<file path="src/rtl/sc_background_writer_pkg.sv">
// sc_background_writer_pkg: shared game-block constants, FSM encoding and helpers
package sc_background_writer_pkg;
  localparam int NUM_ROWS = 8;
  localparam int ROW_IDX_W = 3;
  localparam int LINES_W = 4;
  typedef enum logic [2:0] {ST_IDLE, ST_MERGE, ST_SCAN, ST_SHIFT, ST_DONE} bw_state_e;
  function automatic logic [LINES_W-1:0] sat_inc(input logic [LINES_W-1:0] v);
    return (&v) ? v : v + 1'b1;
  endfunction
endpackage

</file>
<file path="src/rtl/cc_row_shifter.sv">
// cc_row_shifter: flags a full row r and builds the background with row r removed (upper rows drop by one)
module cc_row_shifter
  import sc_background_writer_pkg::*;
#(
  parameter int W = 8
) (
  input  logic [NUM_ROWS-1:0][W-1:0] rows_i,
  input  logic [ROW_IDX_W-1:0]       r_i,
  output logic [NUM_ROWS-1:0][W-1:0] rows_o,
  output logic                       full_o
);
  assign full_o = &rows_i[r_i];
  for (genvar g = 0; g < NUM_ROWS; g++) begin : g_row
    if (g == NUM_ROWS - 1) begin : g_top
      assign rows_o[g] = (r_i > ROW_IDX_W'(g)) ? rows_i[g] : '0;
    end else begin : g_mid
      assign rows_o[g] = (r_i > ROW_IDX_W'(g)) ? rows_i[g] : rows_i[g+1];
    end
  end
endmodule

</file>
<file path="src/rtl/sc_background_writer.sv">
// sc_background_writer: ORs the moving piece into the background rows; full-row clearing and the
// Lines counter exist only when SC_BACKGROUND_WRITER_LINE_CLEAR_EN is defined
module sc_background_writer
  import sc_background_writer_pkg::*;
#(
  parameter int BACKGROUND_WRITER_DATAWIDTH = 8
) (
  input  logic                                   SC_BACKGROUND_WRITER_CLOCK_50,
  input  logic                                   SC_BACKGROUND_WRITER_RESET_InHigh,
  input  logic                                   SC_BACKGROUND_WRITER_Write_InLow,
  input  logic                                   SC_BACKGROUND_WRITER_Clear_InHigh,
  input  logic [BACKGROUND_WRITER_DATAWIDTH-1:0] SC_BACKGROUND_WRITER_POINT_InBUS_u0,
  input  logic [BACKGROUND_WRITER_DATAWIDTH-1:0] SC_BACKGROUND_WRITER_POINT_InBUS_u1,
  input  logic [BACKGROUND_WRITER_DATAWIDTH-1:0] SC_BACKGROUND_WRITER_POINT_InBUS_u2,
  input  logic [BACKGROUND_WRITER_DATAWIDTH-1:0] SC_BACKGROUND_WRITER_POINT_InBUS_u3,
  input  logic [BACKGROUND_WRITER_DATAWIDTH-1:0] SC_BACKGROUND_WRITER_POINT_InBUS_u4,
  input  logic [BACKGROUND_WRITER_DATAWIDTH-1:0] SC_BACKGROUND_WRITER_POINT_InBUS_u5,
  input  logic [BACKGROUND_WRITER_DATAWIDTH-1:0] SC_BACKGROUND_WRITER_POINT_InBUS_u6,
  input  logic [BACKGROUND_WRITER_DATAWIDTH-1:0] SC_BACKGROUND_WRITER_POINT_InBUS_u7,
  output logic [BACKGROUND_WRITER_DATAWIDTH-1:0] SC_BACKGROUND_WRITER_BACK_OutBUS_u0,
  output logic [BACKGROUND_WRITER_DATAWIDTH-1:0] SC_BACKGROUND_WRITER_BACK_OutBUS_u1,
  output logic [BACKGROUND_WRITER_DATAWIDTH-1:0] SC_BACKGROUND_WRITER_BACK_OutBUS_u2,
  output logic [BACKGROUND_WRITER_DATAWIDTH-1:0] SC_BACKGROUND_WRITER_BACK_OutBUS_u3,
  output logic [BACKGROUND_WRITER_DATAWIDTH-1:0] SC_BACKGROUND_WRITER_BACK_OutBUS_u4,
  output logic [BACKGROUND_WRITER_DATAWIDTH-1:0] SC_BACKGROUND_WRITER_BACK_OutBUS_u5,
  output logic [BACKGROUND_WRITER_DATAWIDTH-1:0] SC_BACKGROUND_WRITER_BACK_OutBUS_u6,
  output logic [BACKGROUND_WRITER_DATAWIDTH-1:0] SC_BACKGROUND_WRITER_BACK_OutBUS_u7,
  output logic                                   SC_BACKGROUND_WRITER_Busy_OutHigh,
  output logic                                   SC_BACKGROUND_WRITER_Done_OutHigh,
  output logic [LINES_W-1:0]                     SC_BACKGROUND_WRITER_Lines_OutBUS
);
  localparam int W = BACKGROUND_WRITER_DATAWIDTH;
`ifdef SC_BACKGROUND_WRITER_LINE_CLEAR_EN
  localparam bit LINE_CLEAR = 1'b1;
`else
  localparam bit LINE_CLEAR = 1'b0;
`endif
  logic clk, rst, clear, write_n, full;
  logic [NUM_ROWS-1:0][W-1:0] point, back_q, back_d, shifted;
  logic [LINES_W-1:0] lines_q, lines_d;
  logic [ROW_IDX_W-1:0] r_q, r_d;
  bw_state_e state_q, state_d;
  assign clk = SC_BACKGROUND_WRITER_CLOCK_50;
  assign rst = SC_BACKGROUND_WRITER_RESET_InHigh;
  assign clear = SC_BACKGROUND_WRITER_Clear_InHigh;
  assign write_n = SC_BACKGROUND_WRITER_Write_InLow;
  assign point = {SC_BACKGROUND_WRITER_POINT_InBUS_u7, SC_BACKGROUND_WRITER_POINT_InBUS_u6,
                  SC_BACKGROUND_WRITER_POINT_InBUS_u5, SC_BACKGROUND_WRITER_POINT_InBUS_u4,
                  SC_BACKGROUND_WRITER_POINT_InBUS_u3, SC_BACKGROUND_WRITER_POINT_InBUS_u2,
                  SC_BACKGROUND_WRITER_POINT_InBUS_u1, SC_BACKGROUND_WRITER_POINT_InBUS_u0};
`ifdef SC_BACKGROUND_WRITER_LINE_CLEAR_EN
  cc_row_shifter #(.W(W)) u_shifter (
    .rows_i(back_q),
    .r_i   (r_q),
    .rows_o(shifted),
    .full_o(full)
  );
`else
  assign shifted = back_q;
  assign full = 1'b0;
`endif
  always_ff @(posedge clk or posedge rst) begin
    if (rst) begin
      state_q <= ST_IDLE;
      back_q  <= '0;
      lines_q <= '0;
      r_q     <= '0;
    end else begin
      state_q <= state_d;
      back_q  <= back_d;
      lines_q <= lines_d;
      r_q     <= r_d;
    end
  end
  always_comb begin
    state_d = state_q;
    case (state_q)
      ST_IDLE:  state_d = write_n ? ST_IDLE : ST_MERGE;
      ST_MERGE: state_d = LINE_CLEAR ? ST_SCAN : ST_DONE;
      ST_SCAN:  state_d = full ? ST_SHIFT : (&r_q ? ST_DONE : ST_SCAN);
      ST_SHIFT: state_d = ST_SCAN;
      default:  state_d = ST_IDLE;
    endcase
    if (clear) state_d = ST_IDLE;
  end
  // r stays put after a shift so the row that dropped into slot r is checked too
  always_comb begin
    back_d  = back_q;
    lines_d = lines_q;
    r_d     = r_q;
    if (clear) begin
      back_d  = '0;
      lines_d = '0;
      r_d     = '0;
    end else if (state_q == ST_MERGE) begin
      back_d = back_q | point;
      r_d    = '0;
    end else if (state_q == ST_SCAN) begin
      r_d = (!full && !(&r_q)) ? r_q + 1'b1 : r_q;
    end else if (state_q == ST_SHIFT) begin
      back_d  = shifted;
      lines_d = sat_inc(lines_q);
    end
  end
  assign SC_BACKGROUND_WRITER_Busy_OutHigh = (state_q != ST_IDLE);
  assign SC_BACKGROUND_WRITER_Done_OutHigh = (state_q == ST_DONE);
  assign SC_BACKGROUND_WRITER_Lines_OutBUS = lines_q;
  assign SC_BACKGROUND_WRITER_BACK_OutBUS_u0 = back_q[0];
  assign SC_BACKGROUND_WRITER_BACK_OutBUS_u1 = back_q[1];
  assign SC_BACKGROUND_WRITER_BACK_OutBUS_u2 = back_q[2];
  assign SC_BACKGROUND_WRITER_BACK_OutBUS_u3 = back_q[3];
  assign SC_BACKGROUND_WRITER_BACK_OutBUS_u4 = back_q[4];
  assign SC_BACKGROUND_WRITER_BACK_OutBUS_u5 = back_q[5];
  assign SC_BACKGROUND_WRITER_BACK_OutBUS_u6 = back_q[6];
  assign SC_BACKGROUND_WRITER_BACK_OutBUS_u7 = back_q[7];
endmodule

</file>
<file path="config.mk">
export PLATFORM = asap7
export DESIGN_NAME = sc_background_writer
export DESIGN_NICKNAME = d
export VERILOG_FILES = /design/src/rtl/sc_background_writer_pkg.sv /design/src/rtl/cc_row_shifter.sv /design/src/rtl/sc_background_writer.sv
export SDC_FILE = /design/constraint.sdc
export NUM_CORES = 1
export LEC_CHECK = 0
export BUFFER_PORTS_ARGS = -buffer_cell BUFx2_ASAP7_75t_R
export CAP_MARGIN = 20
export CORE_ASPECT_RATIO = 0.9
export CORE_MARGIN = 1.5
export CORE_UTILIZATION = 50
export CORNER = TC
export DETAILED_ROUTE_END_ITERATION = 10
export GPL_ROUTABILITY_DRIVEN = 0
export PLACE_DENSITY = 0.81
export RECOVER_POWER = 25
export SETUP_SLACK_MARGIN = 2.0
export SYNTH_ARGS = -nofsm -noshare
export SYNTH_HDL_FRONTEND = slang
export SYNTH_SLANG_ARGS = --single-unit
</file>
<file path="constraint.sdc">
# times in ps, capacitances in fF
create_clock -name SC_BACKGROUND_WRITER_CLOCK_50 -period 470 [get_ports SC_BACKGROUND_WRITER_CLOCK_50]
set_input_delay 70.5 -clock SC_BACKGROUND_WRITER_CLOCK_50 [delete_from_list [all_inputs] [get_ports SC_BACKGROUND_WRITER_CLOCK_50]]
set_output_delay 70.5 -clock SC_BACKGROUND_WRITER_CLOCK_50 [all_outputs]
set_load 1 [all_outputs]
</file>
==> impl_metrics.json, run 1 <==
{
  "status": "finished with violations",
  "violations": "max-slew violations",
  "leakagePower_nw": 46.5,
  "worst_pin_slew_ps": 325,
  "wl_m4_um": 99,
  "pre_cts_slack_ps": 187,
  "cp_cell_sequence": "INVx2 > AND3x2 > BUFx3 > AO21x1 > AND2x2",
  "syn_inst": 328,
  "total_power_mw": 0.310,
  "regToRegEndpoint": "SC_BACKGROUND_WRITER_BACK_OutBUS_u6[0]$_DFFE_PP0P_",
  "via_count": 3453,
  "drtIter0Drc": 117,
  "grt_overflow": 0,
  "finalCritPeriodShare_pct": 65.2,
  "fin_nets": 602,
  "setup_ws_ps": 163,
  "fin_area_sq_um": 62.8,
  "arrival_ps": 353,
  "cts_root_buf": "BUFx2",
  "ys_seq_elements": 74,
  "finalMaxSlewViolations": 39,
  "vdd_drop_max_v": 0.00180,
  "synth_warnings": 1,
  "fin_cells": 605,
  "crit_type": "reg2reg",
  "critPathSlowestCell": "DFFASRHQNx1",
  "drc": 0,
  "syn_area_per_cell_sq_um": 0.144,
  "min_path_type": "in2reg",
  "row_count": 33,
  "io_pins": 138,
  "dr.pass1.iters": 2,
  "m3_length_um": 449,
  "post-dp-hpwl_um": 770,
  "setup_violations": 0,
  "syn_area_sq_um": 47.3,
  "routed_wl_um": 1040,
  "die-area_sq_um": 162,
  "drtAntennaViolNets": 0,
  "grt_pass1_vias": 3358,
  "start_util_pct": 52.0,
  "die_y_um": 12.2,
  "path_clk_slew_ps": 34,
  "max_cap_viol_count": 0,
  "htree_levels": 3,
  "synth.distinct_cells": 19,
  "whs_ps": 19.6,
  "worst_setup_path_start_kind": "flop",
  "grtUsageTotal_pct": 7.82,
  "placed_area_sq_um": 61.1,
  "grt_pass1_wl_um": 1640,
  "post-route-util_pct": 69.1,
  "cts_hold_buf": 0,
  "coreArea_sq_um": 90.9,
  "cts_tree": "built",
  "dp.cells": 589,
  "crit_path_max_fanout": 67,
  "post_drt_wl_per_cell_um": 1.71,
  "setup-tns-final_ps": 0,
  "cts_buffer_depth": 2,
  "grt_start_max_net_pins": 70,
  "cts_setup_buffers": 0,
  "cts-buffers-inserted": 9,
  "rsz0062_at_grt": "false",
  "maxSlewHeadroom_pct": -1.61,
  "fmax_mhz": 3260,
  "finalCriticalPeriod_ps": 307,
  "synth_seq_area_share_pct": 59.3,
  "required_ps": 516,
  "yosys.area.top_type": "DFFASRHQNx1",
  "io_buffers": 137,
  "reg2reg_slack_ps": 163,
  "drive_above_1_share_pct": 41.9,
  "crit_path_end_kind": "flop",
  "synth_area_leaders": "DFFASRHQNx1 (59%), AO21x1 (12%), AND2x2 (12%)",
  "vias_per_cell": 5.71,
  "synth_top_area_share_pct": 59.3,
  "synthFlopType": "DFFASRHQNx1",
  "crit_path_start": "state_q[0]$_DFF_PP0_",
  "skew_ps": 5.07,
  "synthTopCellsByCount": "DFFASRHQNx1 (74), INVx1 (74), AO21x1 (66)",
  "power_density_nw_per_um2": 4930,
  "antenna_cells": 0,
  "slowest_delay_ps": 77,
  "fill_cells": 523,
  "clock_latency_ps": 64,
  "critPathCapture": "SC_BACKGROUND_WRITER_BACK_OutBUS_u6[0]$_DFFE_PP0P_",
  "clock_sinks": 74,
  "finalHoldViolations": 0,
  "r2r_start": "state_q[0]$_DFF_PP0_",
  "cts_resized": 0,
  "die_w_um": 13.3,
  "area_growth_pct": 32.8,
  "min-delay-start": "SC_BACKGROUND_WRITER_Clear_InHigh",
  "synthArstFlopShare_pct": 100,
  "drt-m2-wl_um": 386,
  "reg2regPathDepth": 5
}
## placed cells by master (no fill, tap or decap), drive strengths merged
cell       instances
NOR2               3
AND2              64
OA211              3
BUF              153
OAI21              2
AOI211             1
OR4                4
AND3               7
AO21              66
DFFASRHQN         74
AOI21              2
OR3                4
TIEHI             74
AND4               1
INV               79
NAND2              2
## per-layer routing
layer / share of wire [%] / vias up / track usage (%)
M7: 0 / - / 0
M5: 9.7 / 0 / 4.38
M4: 9.6 / 86 / 3.33
M1: - / 1329 / -
M3: 43 / 229 / 14.1
M6: 0 / 0 / 0
M2: 37 / 1809 / 17.0
## kinds of logic (layout without fill, tap and decap cells)
family          count (synthesis)  count (layout)  share of synthesized area, %
compound gates                 74              74                          14.3
buf+inv                        94             232                          10.4
flops                          74              74                          59.3
other cells                     1              74                        0.0924
simple gates                   85              85                          15.9
## how the worst min path moves through the flow
| stage | endpoint | slack, ps | depth (start not counted) |
|---|---|---|---|
| finish | SC_BACKGROUND_WRITER_Lines_OutBUS[3]$_DFFE_PP0P_ | 20 | 2 |
| global route | state_q[0]$_DFF_PP0_ | 13 | 3 |
| CTS | state_q[0]$_DFF_PP0_ | 19 | 3 |
| detailed placement | SC_BACKGROUND_WRITER_Lines_OutBUS[3]$_DFFE_PP0P_ | 60 | 1 |
| global placement | SC_BACKGROUND_WRITER_Lines_OutBUS[3]$_DFFE_PP0P_ | 58 | 1 |
| floorplan | SC_BACKGROUND_WRITER_Lines_OutBUS[3]$_DFFE_PP0P_ | 56 | 1 |
## final cells by class
cell class | count | area (sq um) | area share (%)
sequential | 74 | 28.1 | 44.6
multi-input combinational | 159 | 14.3 | 22.7
timing repair buffer | 139 | 10.1 | 16.1
inverter | 77 | 3.41 | 5.43
tie | 74 | 3.24 | 5.15
tap | 66 | 1.92 | 3.06
clock buffer | 14 | 1.62 | 2.58
clock inverter | 2 | 0.160 | 0.255
## critical path, delay by kind of cell (launching register included)
| family | cells | cell delay (ps) |
|---|---|---|
| buffers and inverters | 2 | 84 |
| DFF | 1 | 77 |
| and+or+nand+nor | 2 | 51 |
| AOI/OAI and AO/OA | 1 | 41 |
## power by group
| group | total [mW] | internal [mW] | switching [mW] |
|---|---|---|---|
| clock | 0.125 | 0.0618 | 0.0629 |
| sequential | 0.124 | 0.121 | 0.00260 |
| combinational | 0.0617 | 0.0310 | 0.0307 |
## flip-flops by register name, summed over array words and instances, names as in the netlist
name,flops
SC_BACKGROUND_WRITER_BACK_OutBUS_u5,8
SC_BACKGROUND_WRITER_BACK_OutBUS_u0,8
SC_BACKGROUND_WRITER_BACK_OutBUS_u2,8
r_q,3
SC_BACKGROUND_WRITER_BACK_OutBUS_u1,8
SC_BACKGROUND_WRITER_BACK_OutBUS_u6,8
state_q,3
SC_BACKGROUND_WRITER_BACK_OutBUS_u3,8
SC_BACKGROUND_WRITER_Lines_OutBUS,4
SC_BACKGROUND_WRITER_BACK_OutBUS_u7,8
SC_BACKGROUND_WRITER_BACK_OutBUS_u4,8
Note: power is estimated with default switching activity, not from simulation.
==> inputs of run 2 (changes only) <==
Settings changed: CORE_UTILIZATION 50 to 46, PLACE_DENSITY 0.81 to 0.78.
Clock period 470 ps to 270 ps, I/O delays scaled along.
==> impl_metrics.json, run 2 (synthesis gave the netlist of run 1 again) <==
{
  "cts_root_buf": "BUFx4",
  "row_count": 35,
  "leakagePower_nw": 47.2,
  "worst_pin_slew_ps": 331,
  "coreArea_sq_um": 101,
  "switchingPower_mw": 0.171,
  "critPathSlowestCell": "DFFASRHQNx1",
  "maxSlewHeadroom_pct": -3.41,
  "post-route-util_pct": 63.1,
  "rsz0062_at_grt": "false",
  "drc": 0,
  "arrival_ps": 209,
  "pwr-share-comb_pct": 19.8,
  "finalMaxSlewViolations": 60,
  "routed_wl_um": 1040,
  "cts_tree": "built",
  "grt_pass1_wl_um": 1680,
  "cts_buffer_depth": 2,
  "status": "finished with violations",
  "layout.area.seq_sq_um": 28.1,
  "io_pins": 138,
  "max_cap_viol_count": 0,
  "finalCritPeriodShare_pct": 92.3,
  "htree_levels": 3,
  "grtUsageTotal_pct": 7.40,
  "final_cell_mix": "BUFx2 (141), DFFASRHQNx1 (74), TIEHIx1 (74), INVx1 (74), AO21x1 (66)",
  "die-area_sq_um": 173,
  "setup-tns-final_ps": 0,
  "finalCriticalPeriod_ps": 249,
  "whs_ps": 11.0,
  "slowest_delay_ps": 78,
  "worst_setup_path_start_kind": "flop",
  "skew_ps": 4.30,
  "die_y_um": 12.6,
  "antenna_cells": 0,
  "pwr-share-clk_pct": 40.9,
  "pwr-share-seq_pct": 39.3,
  "crit_path_max_fanout": 5,
  "crit_type": "reg2out",
  "m3_length_um": 460,
  "clock_latency_ps": 62,
  "drtIter0Drc": 129,
  "drt-m2-wl_um": 389,
  "violations": "max-slew violations",
  "fin_cells": 614,
  "vdd_drop_max_v": 0.00323,
  "fill_cells": 570,
  "cts_resized": 0,
  "multi_input_area_sq_um": 14.3,
  "cp_cell_sequence": "AND3x1 > INVx1 > BUFx2",
  "drive_above_1_share_pct": 42.5,
  "die_w_um": 13.7,
  "fmax_mhz": 4010,
  "grt_start_max_net_pins": 75,
  "vias_per_cell": 5.68,
  "via_count": 3487,
  "post_drt_wl_per_cell_um": 1.70,
  "drtAntennaViolNets": 0,
  "p_int_mw": 0.378,
  "io_buffers": 137,
  "min_path_type": "in2reg",
  "area_growth_pct": 34.1,
  "wl_m4_um": 104,
  "grt_pass1_vias": 3496,
  "finalHoldViolations": 0,
  "setup_violations": 0,
  "start_util_pct": 47.1,
  "fin_nets": 607,
  "post-dp-hpwl_um": 783,
  "final_common_cell": "BUFx2",
  "path_clk_slew_ps": 24,
  "crit_path_end_kind": "primary output",
  "switching_share_pct": 31.2,
  "cts-buffers-inserted": 9,
  "dp.cells": 596,
  "dr.pass1.iters": 4,
  "grt_overflow": 0,
  "required_ps": 230,
  "power_density_nw_per_um2": 8660,
  "clock_sinks": 74,
  "total_power_mw": 0.550
}
run 2: stage by stage:
step / instance area, sq um / worst slack [ps]
floorplan: 50.5 / 37.7
global route: 63.5 / 11.9
detailed placement: 61.6 / 31.3
CTS: 63.5 / 20.6
finish: 63.5 / 20.9
global placement: 61.6 / 35.1
run 2: what timing repair did:
action | CTS | global route
endpoints found under the hold margin | 4 | 0
hold buffers | 2 | 0
setup buffers | 0 | 0
run 2: power groups by stage:
stage          registers (mW)  clock network [mW]  logic [mW]
5_1_grt                 0.217               0.239       0.116
3_3_place_gp            0.222                   0       0.108
6_report                0.216               0.225       0.109
3_5_place_dp            0.222                   0       0.109
2_1_floorplan           0.222                   0      0.0722
4_1_cts                 0.216               0.227       0.110
run 2: critical path, delay by kind of cell, from the launching register on:
kind,cells,cell delay (ps)
flip-flops,1,78
AND/OR/NAND/NOR,1,38
buffers and inverters,2,31
run 2: per-layer routing:
layer / global-route usage, % / share of wire, % / vias up
M4: 3.18 / 10 / 96
M1: - / - / 1339
M3: 13.4 / 44 / 235
M6: 0 / 0 / 0
M7: 0 / 0 / -
M2: 16.2 / 37 / 1815
M5: 4.05 / 8.3 / 2
run 2: cell type report:
| cell class | instances | share of cell area [%] |
|---|---|---|
| Inverter | 77 | 5.38 |
| Tie cell | 74 | 5.10 |
| Multi-Input combinational cell | 159 | 22.5 |
| Clock inverter | 3 | 0.368 |
| Timing Repair Buffer | 144 | 16.7 |
| Sequential cell | 74 | 44.2 |
| Tap cell | 70 | 3.22 |
| Clock buffer | 13 | 2.48 |
run 2: final timing paths:
path	from	end	slack [ps]	depth (start not counted)
max	state_q[2]$_DFF_PP0_	SC_BACKGROUND_WRITER_Busy_OutHigh	21	3
min	SC_BACKGROUND_WRITER_Write_InLow	state_q[0]$_DFF_PP0_	11	4
max reg2reg	state_q[0]$_DFF_PP0_	SC_BACKGROUND_WRITER_BACK_OutBUS_u4[4]$_DFFE_PP0P_	25	5
min reg2reg	SC_BACKGROUND_WRITER_Lines_OutBUS[3]$_DFFE_PP0P_	SC_BACKGROUND_WRITER_Lines_OutBUS[3]$_DFFE_PP0P_	59	1
max in group asynchronous	SC_BACKGROUND_WRITER_RESET_InHigh	SC_BACKGROUND_WRITER_BACK_OutBUS_u7[6]$_DFFE_PP0P_	134	3
min in group asynchronous	SC_BACKGROUND_WRITER_RESET_InHigh	SC_BACKGROUND_WRITER_BACK_OutBUS_u6[7]$_DFFE_PP0P_	63	3
==> inputs of run 3 (changes only) <==
Settings changed: BUFFER_PORTS_ARGS -buffer_cell BUFx2_ASAP7_75t_R to -buffer_cell BUFx4_ASAP7_75t_R.
==> impl_metrics.json, run 3 (synthesis gave the netlist of run 1 again) <==
{
  "cts-buffers-inserted": 9,
  "maxSlewHeadroom_pct": -1.05,
  "die_y_um": 12.6,
  "htree_levels": 3,
  "cp_num_buf_inv": 2,
  "crit_path_max_fanout": 5,
  "pwr-share-seq_pct": 39.1,
  "area_growth_pct": 42.1,
  "drtAntennaViolNets": 0,
  "start_util_pct": 47.1,
  "cts_buffer_depth": 2,
  "routed_wl_um": 1060,
  "finalMaxSlewViolations": 27,
  "pwr-share-comb_pct": 22.9,
  "critical_path.top_delay_family": "flip-flops",
  "cp_cell_sequence": "AND3x1 > INVx1 > BUFx4",
  "drc": 0,
  "setup_violations": 0,
  "status": "finished with violations",
  "finalCritPeriodShare_pct": 94.2,
  "rsz0062_at_grt": "false",
  "coreArea_sq_um": 101,
  "vdd_drop_max_v": 0.00357,
  "final_common_cell": "BUFx4",
  "cts_tree": "built",
  "final_cell_mix": "BUFx4 (146), DFFASRHQNx1 (74), TIEHIx1 (74), INVx1 (74), AO21x1 (66)",
  "crit_path_end_kind": "primary output",
  "crit_type": "reg2out",
  "antenna_cells": 0,
  "io_pins": 138,
  "grt_pass1_vias": 3395,
  "finalHoldViolations": 0,
  "clock_sinks": 74,
  "setup_ws_ps": 15.6,
  "drtIter0Drc": 80,
  "io_buffers": 137,
  "path_clk_slew_ps": 23,
  "violations": "max-slew violations",
  "die_w_um": 13.7,
  "switching_share_pct": 30.9,
  "post_drt_wl_per_cell_um": 1.73,
  "dr.pass1.iters": 4,
  "skew_ps": 3.94,
  "max_cap_viol_count": 0,
  "row_count": 35,
  "leakagePower_nw": 56.2,
  "grt_overflow": 0,
  "p_int_mw": 0.382,
  "drive_above_1_share_pct": 42.3,
  "worst_pin_slew_ps": 323,
  "required_ps": 230,
  "switchingPower_mw": 0.171,
  "pwr-share-clk_pct": 38.0,
  "critPathSlowestCell": "DFFASRHQNx1",
  "die-area_sq_um": 173,
  "whs_ps": 13.8,
  "cts_root_buf": "BUFx4",
  "total_power_mw": 0.553,
  "cts_resized": 0,
  "grt_start_max_net_pins": 75,
  "vias_per_cell": 5.68,
  "min_path_type": "in2reg",
  "pre_cts_slack_ps": 40.0,
  "via_count": 3474,
  "power_density_nw_per_um2": 8230,
  "clock_latency_ps": 61,
  "setup-tns-final_ps": 0,
  "grt_pass1_wl_um": 1700,
  "fmax_mhz": 3930,
  "finalCriticalPeriod_ps": 254,
  "post-dp-hpwl_um": 784,
  "arrival_ps": 214,
  "slowest_delay_ps": 77,
  "grtUsageTotal_pct": 7.55,
  "worst_setup_path_start_kind": "flop",
  "fin_nets": 605,
  "cts_setup_buffers": 0,
  "cts_hold_buf": 1
}
-- run 3: changes by cell type in the layout (fill, tap and decap cells not counted) --
cell / delta
BUFx3: -3
BUFx4: +137
BUFx2: -137
INVx3: +2
INVx4: -1
-- run 3: tightest hold or removal path, stage by stage --
cell     delay [ps]
BUFx2            13
BUFx4            27
AOI21x1          10
-- run 3: per-stage QoR --
stage | utilization (%) | instance area [sq um] | instances
detailed placement | 65.2 | 65.5 | 594
global route | 66.9 | 67.2 | 612
global placement | 65.2 | 65.5 | 594
finish | 66.9 | 67.2 | 612
CTS | 66.9 | 67.3 | 611
floorplan | - | 50.5 | 401
-- run 3: power groups by stage --
stage | Clock [mW] | Combinational, mW | Sequential [mW]
finish | 0.210 | 0.127 | 0.216
global route | 0.224 | 0.134 | 0.217
CTS | 0.213 | 0.128 | 0.216
detailed placement | 0 | 0.128 | 0.222
global placement | 0 | 0.126 | 0.222
floorplan | 0 | 0.0722 | 0.222
-- run 3: routing by layer --
layer  up-vias  GRT usage [%]  routed length, um
M7           -              0                  0
M6           0              0                  0
M5           0           3.82                 80
M4          92           3.74                108
M3         212           13.2                457
M2        1835           16.9                414
M1        1335              -                  -
-- run 3: worst paths after layout --
path | start | endpoint | slack [ps] | depth (start not counted)
setup / recovery | state_q[2]$_DFF_PP0_ | SC_BACKGROUND_WRITER_Busy_OutHigh | 16 | 3
hold / removal | SC_BACKGROUND_WRITER_Clear_InHigh | SC_BACKGROUND_WRITER_Lines_OutBUS[3]$_DFFE_PP0P_ | 14 | 3
setup reg to reg | state_q[0]$_DFF_PP0_ | SC_BACKGROUND_WRITER_BACK_OutBUS_u6[3]$_DFFE_PP0P_ | 25 | 5
hold reg to reg | SC_BACKGROUND_WRITER_Lines_OutBUS[3]$_DFFE_PP0P_ | SC_BACKGROUND_WRITER_Lines_OutBUS[3]$_DFFE_PP0P_ | 58 | 1
max in group asynchronous | SC_BACKGROUND_WRITER_RESET_InHigh | SC_BACKGROUND_WRITER_BACK_OutBUS_u7[2]$_DFFE_PP0P_ | 127 | 3
min in group asynchronous | SC_BACKGROUND_WRITER_RESET_InHigh | SC_BACKGROUND_WRITER_BACK_OutBUS_u3[4]$_DFFE_PP0P_ | 75 | 3
-- run 3: cell type report --
type	instances	area [sq um]
clock buffer	12	1.37
clock inverter	4	0.292
fill	545	33.3
inverter	77	3.41
multi-input combinational	159	14.3
sequential	74	28.1
tap	70	2.04
tie	74	3.24
timing repair buffer	142	14.6
